`config.mk`:
```
export PLATFORM = asap7
export DESIGN_NAME = snn_frame_streamer
export DESIGN_NICKNAME = d
export VERILOG_FILES = /design/src/rtl/snn_frame_streamer.sv
export SDC_FILE = /design/constraint.sdc
export NUM_CORES = 1
export LEC_CHECK = 0
export BUFFER_PORTS_ARGS = -buffer_cell BUFx4_ASAP7_75t_R
export CORE_MARGIN = 1
export CORE_UTILIZATION = 58
export CORNER = BC
export DETAILED_ROUTE_END_ITERATION = 8
export GPL_TIMING_DRIVEN = 1
export HOLD_SLACK_MARGIN = 5.0
export PLACE_DENSITY = 0.83
export SLEW_MARGIN = 15
export SYNTH_ARGS = -nofsm -noshare
export SYNTH_HDL_FRONTEND = slang
export SYNTH_SLANG_ARGS = --single-unit
```
`constraint.sdc`:
```
# times in ps, capacitances in fF
create_clock -name clk -period 340 [get_ports clk]
set_clock_uncertainty 15 [all_clocks]
set_input_delay 34 -clock clk [delete_from_list [all_inputs] [get_ports clk]]
set_output_delay 34 -clock clk [all_outputs]
set_load 1 [all_outputs]
```
`src/rtl/snn_frame_streamer.sv`:
```
// snn_frame_streamer: neuron-state readout engine.
// Streams a T x N state frame (dense or sparse index list) over AXI-stream.
module snn_frame_streamer #(
  parameter int T  = 4,
  parameter int N  = 16,
  parameter int W  = 16,
  parameter int AW = $clog2(T*N)
) (
  input  logic          clk,
  input  logic          reset,
  input  logic          start,
  input  logic          sparse,
  input  logic [W-1:0]  threshold,
  output logic          busy,
  output logic          done,
  output logic          rd_en,
  output logic [AW-1:0] rd_addr,
  input  logic [W-1:0]  rd_data,
  output logic          m_tvalid,
  input  logic          m_tready,
  output logic [W-1:0]  m_tdata,
  output logic          m_tlast
);

  localparam int DEPTH = T * N;
  localparam logic [AW:0] LAST_CNT = (AW+1)'(DEPTH - 1);
  localparam logic [AW-1:0] LAST_ADDR = AW'(DEPTH - 1);

  // tdata must hold every flat index plus a distinct all-ones terminator
  if (W < AW + 1) begin : g_width_check
    $error("snn_frame_streamer: W too small for sparse indices");
  end

  typedef enum logic [1:0] {
    IDLE,
    SCAN,
    TERM,
    DRAIN
  } state_t;

  state_t state, state_n;

  logic [AW:0]   cnt, cnt_n;
  logic          sparse_q;
  logic [W-1:0]  thr_q;
  logic          infl;
  logic [AW-1:0] infl_addr;
  logic          done_q, done_n;
  logic          accept;

  logic [1:0]    occ, occ_n;
  logic [1:0]    room;
  logic [1:0]    credit;
  logic          head_v, head_v_n;
  logic [W-1:0]  d0, d1, d0_n, d1_n;
  logic          l0, l1, l0_n, l1_n;

  logic          pop;
  logic          push;
  logic [W-1:0]  push_data;
  logic          push_last;
  logic          resp_hit;
  logic [W-1:0]  resp_data;
  logic          resp_last;
  logic          term_push;

  assign accept   = (state == IDLE) && start && !done_q;
  assign pop      = head_v && m_tready;
  assign room     = occ - {1'b0, pop};
  assign credit   = room + {1'b0, infl};

  assign resp_hit  = infl && (!sparse_q || (rd_data >= thr_q));
  assign resp_data = sparse_q ? {{(W-AW){1'b0}}, infl_addr}
                              : rd_data;
  assign resp_last = !sparse_q && (infl_addr == LAST_ADDR);
  assign term_push = (state == TERM) && !infl && (room < 2'd2);

  assign push      = resp_hit || term_push;
  assign push_data = term_push ? '1 : resp_data;
  assign push_last = term_push || resp_last;

  assign rd_addr  = cnt[AW-1:0];
  assign busy     = (state != IDLE) || done_q;
  assign done     = done_q;
  assign m_tvalid = head_v;
  assign m_tdata  = d0;
  assign m_tlast  = l0;

  // Sequencer: read issue, terminator and end-of-frame handling
  always_comb begin
    state_n = state;
    cnt_n   = cnt;
    rd_en   = 1'b0;
    done_n  = 1'b0;
    unique case (state)
      IDLE: begin
        if (accept) begin
          state_n = SCAN;
          cnt_n   = '0;
        end
      end
      SCAN: begin
        if (credit < 2'd2) begin
          rd_en = 1'b1;
          cnt_n = cnt + 1'b1;
          if (cnt == LAST_CNT)
            state_n = sparse_q ? TERM : DRAIN;
        end
      end
      TERM: begin
        if (term_push)
          state_n = DRAIN;
      end
      DRAIN: begin
        if (pop && l0) begin
          state_n = IDLE;
          done_n  = 1'b1;
        end
      end
      default: state_n = IDLE;
    endcase
  end

  // Skid FIFO next state: slot 0 is the registered stream head
  always_comb begin
    occ_n = occ;
    d0_n  = d0;
    d1_n  = d1;
    l0_n  = l0;
    l1_n  = l1;
    case ({push, pop})
      2'b10: begin
        occ_n = occ + 2'd1;
        if (occ == 2'd0) begin
          d0_n = push_data;
          l0_n = push_last;
        end else begin
          d1_n = push_data;
          l1_n = push_last;
        end
      end
      2'b01: begin
        occ_n = occ - 2'd1;
        d0_n  = d1;
        l0_n  = l1;
      end
      2'b11: begin
        if (occ == 2'd1) begin
          d0_n = push_data;
          l0_n = push_last;
        end else begin
          d0_n = d1;
          l0_n = l1;
          d1_n = push_data;
          l1_n = push_last;
        end
      end
      default: ;
    endcase
    head_v_n = (occ_n != 2'd0);
  end

  // Control state registers
  always_ff @(posedge clk) begin
    if (reset) begin
      state     <= IDLE;
      cnt       <= '0;
      done_q    <= 1'b0;
      infl      <= 1'b0;
      infl_addr <= '0;
    end else begin
      state     <= state_n;
      cnt       <= cnt_n;
      done_q    <= done_n;
      infl      <= rd_en;
      infl_addr <= cnt[AW-1:0];
    end
  end

  // Frame configuration captured at an accepted start
  always_ff @(posedge clk) begin
    if (reset) begin
      sparse_q <= 1'b0;
      thr_q    <= '0;
    end else if (accept) begin
      sparse_q <= sparse;
      thr_q    <= threshold;
    end
  end

  // Skid FIFO registers
  always_ff @(posedge clk) begin
    if (reset) begin
      occ    <= '0;
      head_v <= 1'b0;
      d0     <= '0;
      d1     <= '0;
      l0     <= 1'b0;
      l1     <= 1'b0;
    end else begin
      occ    <= occ_n;
      head_v <= head_v_n;
      d0     <= d0_n;
      d1     <= d1_n;
      l0     <= l0_n;
      l1     <= l1_n;
    end
  end

endmodule

```
======== After elaboration in Yosys (flattened, before gate mapping) ========
Cells that the tools add are included.
word-level totals
  output and inout port bits .............. 27
  logic and storage cells ................. 94
  register bits ........................... 71
  bits of input ports ..................... 37
cells by class
  reduce and logical (&&, ||, !) cells .... 27
  muxes and demuxes ....................... 28
  magnitude comparators ................... 3
  equality and inequality tests ........... 17
  $add $sub $neg .......................... 5
  bitwise logic cells ..................... 1
operator list
  operator             count
  $mux 16              6
  $pmux 16 s3          1
  $pmux 16 s2          1
  $ge 16x16->1         1
  $ne 2x2->1 const B   8
  $mux 7               2
  $pmux 7 s2           1
  $mux 2               5
  $eq 2x2->1 const B   4
  $logic_and 1x1->1    8
  $mux 1               8
  $pmux 2 s4           1
  $reduce_bool 2->1    4
  $add 7x1->7 const B  1
  $eq 7x6->1 const B   1
  $eq 2x1->1 const B   3
  $eq 6x6->1 const B   1
  $reduce_and 3->1     2
  $reduce_and 5->1     1
  $logic_not 2->1      2
  $logic_or 1x1->1     4
  $lt 2x2->1 const B   2
  $pmux 2 s2           1
  $logic_not 1->1      3
  other kinds (10)     10

======== Logic depth before layout (Yosys ltp) ========
Gate-level depths: netlist of the first run.
  word-level depth ........................ 8
  gate-level depth with buffers ........... 9
  mapped depth without buffers ............ 7

======== Worst setup path before layout of the first run ========
Ideal clock, no wire load.
  kind .................................... reg-to-reg
  start point ............................. reg thr_q[11]
  end point ............................... reg d1[4]
  cell stages (with the launch flop) ...... 10
  path slack .............................. 77.9 ps
  arrival ................................. 231.9 ps
  library setup time ...................... 15.2 ps
  cell sequence ........................... DFFHQNx1 XOR2x2 AND5x1 AND4x1 OAI21x1 AO32x1 BUFx3 BUFx4f NAND2x1 OA211x2
between the ends
  word-level cells in the longest chain between the ends .. 7
  elaborated cells between the ends (all ways) .. 11
RTL lines
  element                                                                  line  text
  start: declaration                                                       45    logic [W-1:0] thr_q;
  start signal: assignment                                                 187   thr_q <= threshold;
  $ge 16x16->1 (*)                                                         72    assign resp_hit = infl && (!sparse_q || (rd_data >= thr_q));
  $logic_or 1x1->1 (*)                                                     72
  $logic_and 1x1->1 (*)                                                    72
  $logic_or 1x1->1 (*)                                                     78    assign push = resp_hit || term_push;
  $eq 2x2->1                                                               131   case ({push, pop})
  $ne 2x2->1 (no source line) / $reduce_bool 2->1 (equally long branches)  --
  $reduce_and 3->1 (no source line)                                        --
  end signal: assignment                                                   204   d1 <= d1_n;
  end: declaration                                                         55    logic [W-1:0] d0, d1, d0_n, d1_n;
Every way passes the cells marked *; elsewhere a longest branch is shown, timed or not.
A chain may end at the register's enable or synchronous reset.

======== Worst setup path after layout of the first run ========
  start point ............................. reg occ[0]
  end point ............................... out rd_en
between the ends
  word-level cells in the longest chain between the ends .. 5
RTL lines
  element                   line  text
  start: declaration        51    logic [1:0] occ, occ_n;
  start signal: assignment  201   occ <= occ_n;
  $sub 2x1->2               69    assign room = occ - {1'b0, pop};
  $add 2x1->2               70    assign credit = room + {1'b0, infl};
  $lt 2x2->1                103   if (credit < 2'd2) begin
  $mux 1                    103
  $mux 1                    95    unique case (state)
  end: declaration          16    output logic rd_en,
Every way passes these cells.

==> results of run 1 <==
==> cells in the mapped netlist <==
cell type,number,share of area
OA21x2,30,0.050
OR3x1,8,0.011
AO22x1,3,0.0064
OA22x2,18,0.043
AND2x2,24,0.034
AND3x1,9,0.013
AOI221x1,16,0.053
OA31x2,2,0.0071
XOR2x2,6,0.016
AND5x1,1,0.0019
XNOR2x2,3,0.0078
BUFx2,33,0.039
AO211x2,1,0.0038
BUFx3,3,0.0043
OR2x2,6,0.0085
AND4x1,7,0.012
OAI21x1,4,0.0076
NAND2x1,57,0.081
INVx1,43,0.031
OR5x1,2,0.0038
NOR2x1,13,0.019
AO32x1,5,0.0095
BUFx4f,1,0.0019
BUFx6f,3,0.0071
OA211x2,49,0.093
DFFHQNx1,71,0.34
OR4x1,5,0.0083
AOI21x1,13,0.025
OAI22x1,1,0.0024
AO31x2,2,0.0076
AO21x1,31,0.044
AOI211x1,2,0.0057
AO221x1,2,0.0047
OR4x2,1,0.0019
==> metal layers <==
layer,vias to the layer above,global-route usage
M4,42,0.0324
M3,308,0.195
M5,0,0.0322
M6,0,0
M1,1828,-
M7,-,0
M2,2474,0.224
==> report_power, final <==
| part | total, mW | switching (mW) | internal [mW] |
|---|---|---|---|
| logic | 0.841 | 0.378 | 0.463 |
| registers | 0.566 | 0.0897 | 0.476 |
| clock network | 0.225 | 0.112 | 0.114 |
==> layout make-up <==
class,instances,area share
Multi-Input combinational cell,321,0.503
Inverter,43,0.0266
Timing Repair Buffer,93,0.123
Tap cell,74,0.0305
Clock buffer,15,0.0235
Sequential cell,71,0.292
Clock inverter,1,0.00103
==> registers in the layout, indices dropped and copies added, names as in the netlist, 2 cells and up <==
name / cells
cnt: 7
m_tdata: 16
thr_q: 16
state: 2
occ: 2
d1: 16
infl_addr: 6
==> logic make-up (layout without fill, tap and decap cells) <==
group | Yosys count | in the layout
AO/OA/AOI/OAI | 179 | 179
AND/OR/NAND/NOR | 133 | 133
buffers and inverters | 83 | 152
flip-flops | 71 | 71
XOR/XNOR | 9 | 9
==> metrics by stage <==
step	setup WS [ps]	instance area [µm²]	total power, mW	instances
after floorplan	77.9	61.4	1.34	475
after global placement	60.4	67.3	1.40	578
after detailed placement	57.7	67.3	1.41	578
after CTS	50.2	70.3	1.63	611
after global routing	41.0	70.8	1.68	618
final	50.7	70.8	1.63	618
==> cells in the final DEF, fill, tap and decap left out <==
cell type | synthesis | final
INVx3 | 0 | 1
BUFx3 | 3 | 6
OR4x1 | 5 | 5
NOR2x1 | 13 | 13
AO31x2 | 2 | 2
OA211x2 | 49 | 49
AND2x2 | 24 | 24
OA21x2 | 30 | 30
AO21x1 | 31 | 31
BUFx12 | 0 | 1
AO221x1 | 2 | 2
AND5x1 | 1 | 1
OR2x2 | 6 | 6
XOR2x2 | 6 | 6
OR5x1 | 2 | 2
AOI211x1 | 2 | 2
OAI22x1 | 1 | 1
DFFHQNx1 | 71 | 71
OA22x2 | 18 | 18
OR4x2 | 1 | 1
BUFx24 | 0 | 1
AOI21x1 | 13 | 13
OR3x1 | 8 | 8
AOI221x1 | 16 | 16
BUFx4 | 0 | 63
NAND2x1 | 57 | 57
BUFx2 | 33 | 36
AO32x1 | 5 | 5
OAI21x1 | 4 | 4
AO211x2 | 1 | 1
AND4x1 | 7 | 7
AO22x1 | 3 | 3
XNOR2x2 | 3 | 3
BUFx4f | 1 | 1
AND3x1 | 9 | 9
OA31x2 | 2 | 2
INVx1 | 43 | 43
==> critical path: cells and delay by family, from the launching register on <==
kind | cells | cell delay [ps]
AND/OR/NAND/NOR | 2 | 51
buffers and inverters | 2 | 51
AO/OA/AOI/OAI | 1 | 36
flip-flops | 1 | 56
==> worst min path at each step <==
stage / to / slack, ps / cells past startpoint
finish: thr_q[1] / 8 / 3
global route: thr_q[9] / 5 / 3
CTS: thr_q[12] / 7 / 3
detailed placement: m_tdata[14] / 26 / 1
global placement: m_tdata[14] / 26 / 1
floorplan: m_tdata[14] / 24 / 1
==> run_results.csv, run 1 <==
group,metric,value,unit
run_status,status,"complete, no violations",
power_and_ir_drop,p_leak,43.0,nW
worst_setup_path,r2r_slack,58,ps
worst_setup_path,timing.rr.start,"occ[0]",
routing,drc,0,
clock_tree,hold_buffers,17,
routing,wl,1210,µm
clock_tree,htreeDepth,3,
worst_setup_path,crit_required,291,ps
worst_setup_path,crit_type,"reg2out",
clock_tree,clock_sinks,71,
finish,final_nets,576,
sta,period_minus_slack,289,ps
routing,firstDrtPassIters,4,
routing,first_iter_violations,102,
clock_tree,cts.repair.resized,0,
finish,multi_input_area,35.6,µm²
clock_tree,ctsRootBufferMaster,"BUFx2",
global_route,overflow,0,
floorplan,die-area,151,µm²
clock_tree,cts_setup_buffers,0,
sta,slew_headroom,0.684,
placement,hpwl,853,µm
finish,syn_to_final_growth,15.3,%
worst_setup_path,cp.arrival,240,ps
worst_setup_path,crit_path_end,"rd_en",
worst_setup_path,critPathMaxFanout,7,
worst_setup_path,cpMaxStageDelayCell,"DFFHQNx1",
placement,io_buffers,63,
flow_run,drv_cap,0,
clock_tree,cts_buffer_depth,2,
finish,fin_util,0.691,
routing,antenna_left,0,
global_route,grt_pass1_vias,4253,
hold_path,min_path_type,"in2reg",
sta,worst_pin_slew,101,ps
synthesis,syn_inst,475,
sta,hold_viol_final,0,
power_and_ir_drop,p_per_area,23000,mW/mm²
floorplan,core_area,102,µm²
synthesis,syn-num-nets,512,
synthesis,synth_compound_area_frac,0.362,
global_route,grt_max_degree,35,
synthesis,syn-cell-area,61.4,µm²
clock_tree,cts_tree,"built",
clock_tree,clk_pin_slew,24,ps
worst_setup_path,critPathLaunchType,"flip-flop",
floorplan,row_count,37,
synthesis,yosysWarningCount,1,
routing,vias_per_cell,7.53,
floorplan,chipWidth,12.3,µm
hold_path,hold_start,"threshold[1]",
placement,routabilityCongestion,0.564,
sta,whs,7.92,ps
worst_setup_path,reg2reg_depth,7,
routing,routed.top_layer,"M5",
synthesis,synth_fa_ha_area_frac,0,
sta,fmax,3.46,GHz
clock_tree,numCtsBuffers,9,
synthesis,yosys.area_share.simple,0.194,
power_and_ir_drop,ir_drop,8.60,mV
global_route,grt_pass1_wl,1970,µm
floorplan,pin_count,64,
synthesis,ys_ff_latch,71,
clock_tree,clock_latency,48,ps
finish,drive_gt1_frac,0.461,
worst_setup_path,slowest_delay,56,ps
synthesis,synth_comb_area_leader,"compound AO/OA/AOI/OAI gates",
synthesis,synth_xor_area_frac,0.0235,
sta,tns,0,ps
synthesis,syn_avg_cell_area,0.129,µm²
sta,rsz0062_at_grt,"no",
worst_setup_path,r2r_end,"d1[0]",
floorplan,initial_core_util,0.599,
routing,wl_m2,452,µm
worst_setup_path,cp_cell_sequence,"INVx1 > OA211x2 > OR3x1 > AND3x1 > BUFx4",
routing,wire_per_inst,1.95,µm
finish,seqCellArea,20.7,µm²
routing,vias,4652,
sta,drv_slew,0,
finish,antenna_cells,0,
worst_setup_path,crit_start,"occ[0]",
routing,dr_wl_m4,128,µm
routing,dr_wl_m3,585,µm
worst_setup_path,end_kind,"output port",
sta,finalSetupViolations,0,
synthesis,ys_seq_area_frac,0.337,
floorplan,chipHeight,12.3,µm
global_route,grtUsageTotal,0.0990,
sta,finalCritPeriodShare,0.851,
finish,fillCellCount,513,
synthesis,ys_types,34,
(Power assumes the default switching activity.)
==> run 2: changes to the inputs <==
- REMOVE_ABC_BUFFERS: not set -> 1
- SKIP_LAST_GASP: not set -> 1
==> run_results.csv, run 2 (synthesized netlist as in run 1, its figures left out) <==
group,metric,value,unit
sta,tns,0,ps
global_route,grtUsageTotal,0.102,
finish,layout_common_cells,"DFFHQNx1 (71), BUFx4 (63), NAND2x1 (57)",
global_route,overflow,0,
hold_path,hold_start,"threshold[10]",
worst_setup_path,crit_start,"occ[0]",
sta,period_minus_slack,293,ps
sta,hold_viol_final,0,
worst_setup_path,crit_required,291,ps
floorplan,chipWidth,12.3,µm
run_status,status,"complete, no violations",
finish,syn_to_final_growth,16.8,%
global_route,grt_max_degree,35,
finish,final_nets,582,
global_route,grt_pass1_vias,4350,
clock_tree,clock_sinks,71,
floorplan,row_count,37,
worst_setup_path,cpMaxStageDelayCell,"DFFHQNx1",
placement,post-place-ws,56.9,ps
placement,post-place-cells,578,
power_and_ir_drop,clkPwrFrac,0.167,
floorplan,core_area,102,µm²
power_and_ir_drop,p_switching,0.587,mW
worst_setup_path,cp_cell_sequence,"INVx1 > OA211x2 > OR3x1 > AND3x1 > BUFx4",
routing,antenna_left,0,
routing,first_iter_violations,92,
sta,worst_pin_slew,200,ps
floorplan,die-area,151,µm²
finish,fin_util,0.700,
worst_setup_path,end_kind,"output port",
flow_run,drv_cap,0,
worst_setup_path,slowest_delay,56,ps
routing,vias,4654,
routing,vias_per_cell,7.46,
placement,routabilityCongestion,0.550,
clock_tree,numCtsBuffers,9,
sta,finalCritPeriodShare,0.863,
clock_tree,htreeDepth,3,
placement,hpwl,862,µm
sta,slew_headroom,0.374,
routing,wl,1250,µm
power_and_ir_drop,power,1.69,mW
clock_tree,clock_latency,48,ps
hold_path,min_path_type,"in2reg",
power_and_ir_drop,p_leak,43.9,nW
floorplan,pin_count,64,
finish,fillCellCount,515,
finish,drive_gt1_frac,0.467,
sta,rsz0062_at_grt,"no",
floorplan,initial_core_util,0.599,
worst_setup_path,critPathMaxFanout,7,
worst_setup_path,timing.rr.start,"occ[0]",
floorplan,chipHeight,12.3,µm
worst_setup_path,critPathLaunchType,"flip-flop",
routing,firstDrtPassIters,6,
clock_tree,clk_pin_slew,30,ps
placement,io_buffers,63,
clock_tree,cts_tree,"built",
finish,mostFrequentLayoutCell,"DFFHQNx1",
clock_tree,cts_setup_buffers,0,
global_route,grt_pass1_wl,2010,µm
power_and_ir_drop,sw_frac_of_total,0.347,
power_and_ir_drop,seqPwrFrac,0.334,
clock_tree,cts_buffer_depth,2,
power_and_ir_drop,pwr-share-comb,0.499,
clock_tree,ctsRootBufferMaster,"BUFx2",
sta,finalSetupViolations,0,
sta,fmax,3.41,GHz
worst_setup_path,cp.arrival,244,ps
power_and_ir_drop,ir_drop,8.57,mV
finish,antenna_cells,0,
routing,wire_per_inst,2.00,µm
worst_setup_path,crit_type,"reg2out",
sta,final.setup.worst_slack,46.7,ps
sta,drv_slew,0,
finish,final_cells,624,
routing,drc,0,
power_and_ir_drop,p_per_area,23600,mW/mm²
power_and_ir_drop,internal-power,1.11,mW
-- run 2: cell type report --
type | count | area (µm²) | area share
Inverter | 43 | 1.88 | 0.0262
Sequential cell | 71 | 20.7 | 0.288
Timing Repair Buffer | 99 | 9.14 | 0.127
Clock inverter | 2 | 0.146 | 0.00203
Clock buffer | 14 | 2.11 | 0.0295
Multi-Input combinational cell | 321 | 35.6 | 0.496
Tap cell | 74 | 2.16 | 0.0301
-- run 2: per-layer routing --
layer	global-route usage	vias up	routed length [µm]
M6	0	0	0
M1	-	1840	-
M4	0.0322	43	134
M5	0.0308	0	44
M3	0.205	278	627
M7	0	-	0
M2	0.227	2493	441
-- run 2: metrics by stage --
stage | hold slack, ps | instance area (µm²)
final | 7.34 | 71.8
after global routing | 5.01 | 71.8
after CTS | 5.12 | 71.0
after detailed placement | 26.7 | 67.3
after global placement | 25.4 | 67.3
after floorplan | 14.2 | 58.2
-- run 2: timing repair --
action                                 CTS  global route
gates resized for setup                  0             0
hold buffers                            19            11
endpoints found under the hold margin   40            11
-- run 2: final timing paths --
path / endpoint / slack (ps) / depth (start not counted)
hold / removal: thr_q[10] / 7 / 3
setup / recovery: rd_en / 47 / 5
hold reg to reg: m_tdata[14] / 27 / 1
setup reg to reg: d1[3] / 56 / 7
-- run 2: power by group through the flow --
stage | registers (mW) | logic (mW) | clock network (mW)
floorplan | 0.576 | 0.671 | 0
global placement | 0.577 | 0.826 | 0
detailed placement | 0.579 | 0.835 | 0
CTS | 0.565 | 0.843 | 0.284
global route | 0.572 | 0.882 | 0.292
finish | 0.566 | 0.846 | 0.283
-- run 2: worst max-delay path: cells and delay by family, from the launching register on --
| family | cells | cell delay, ps |
|---|---|---|
| buffers and inverters | 2 | 51 |
| AO/OA/AOI/OAI | 1 | 36 |
| flip-flops | 1 | 56 |
| AND/OR/NAND/NOR | 2 | 52 |
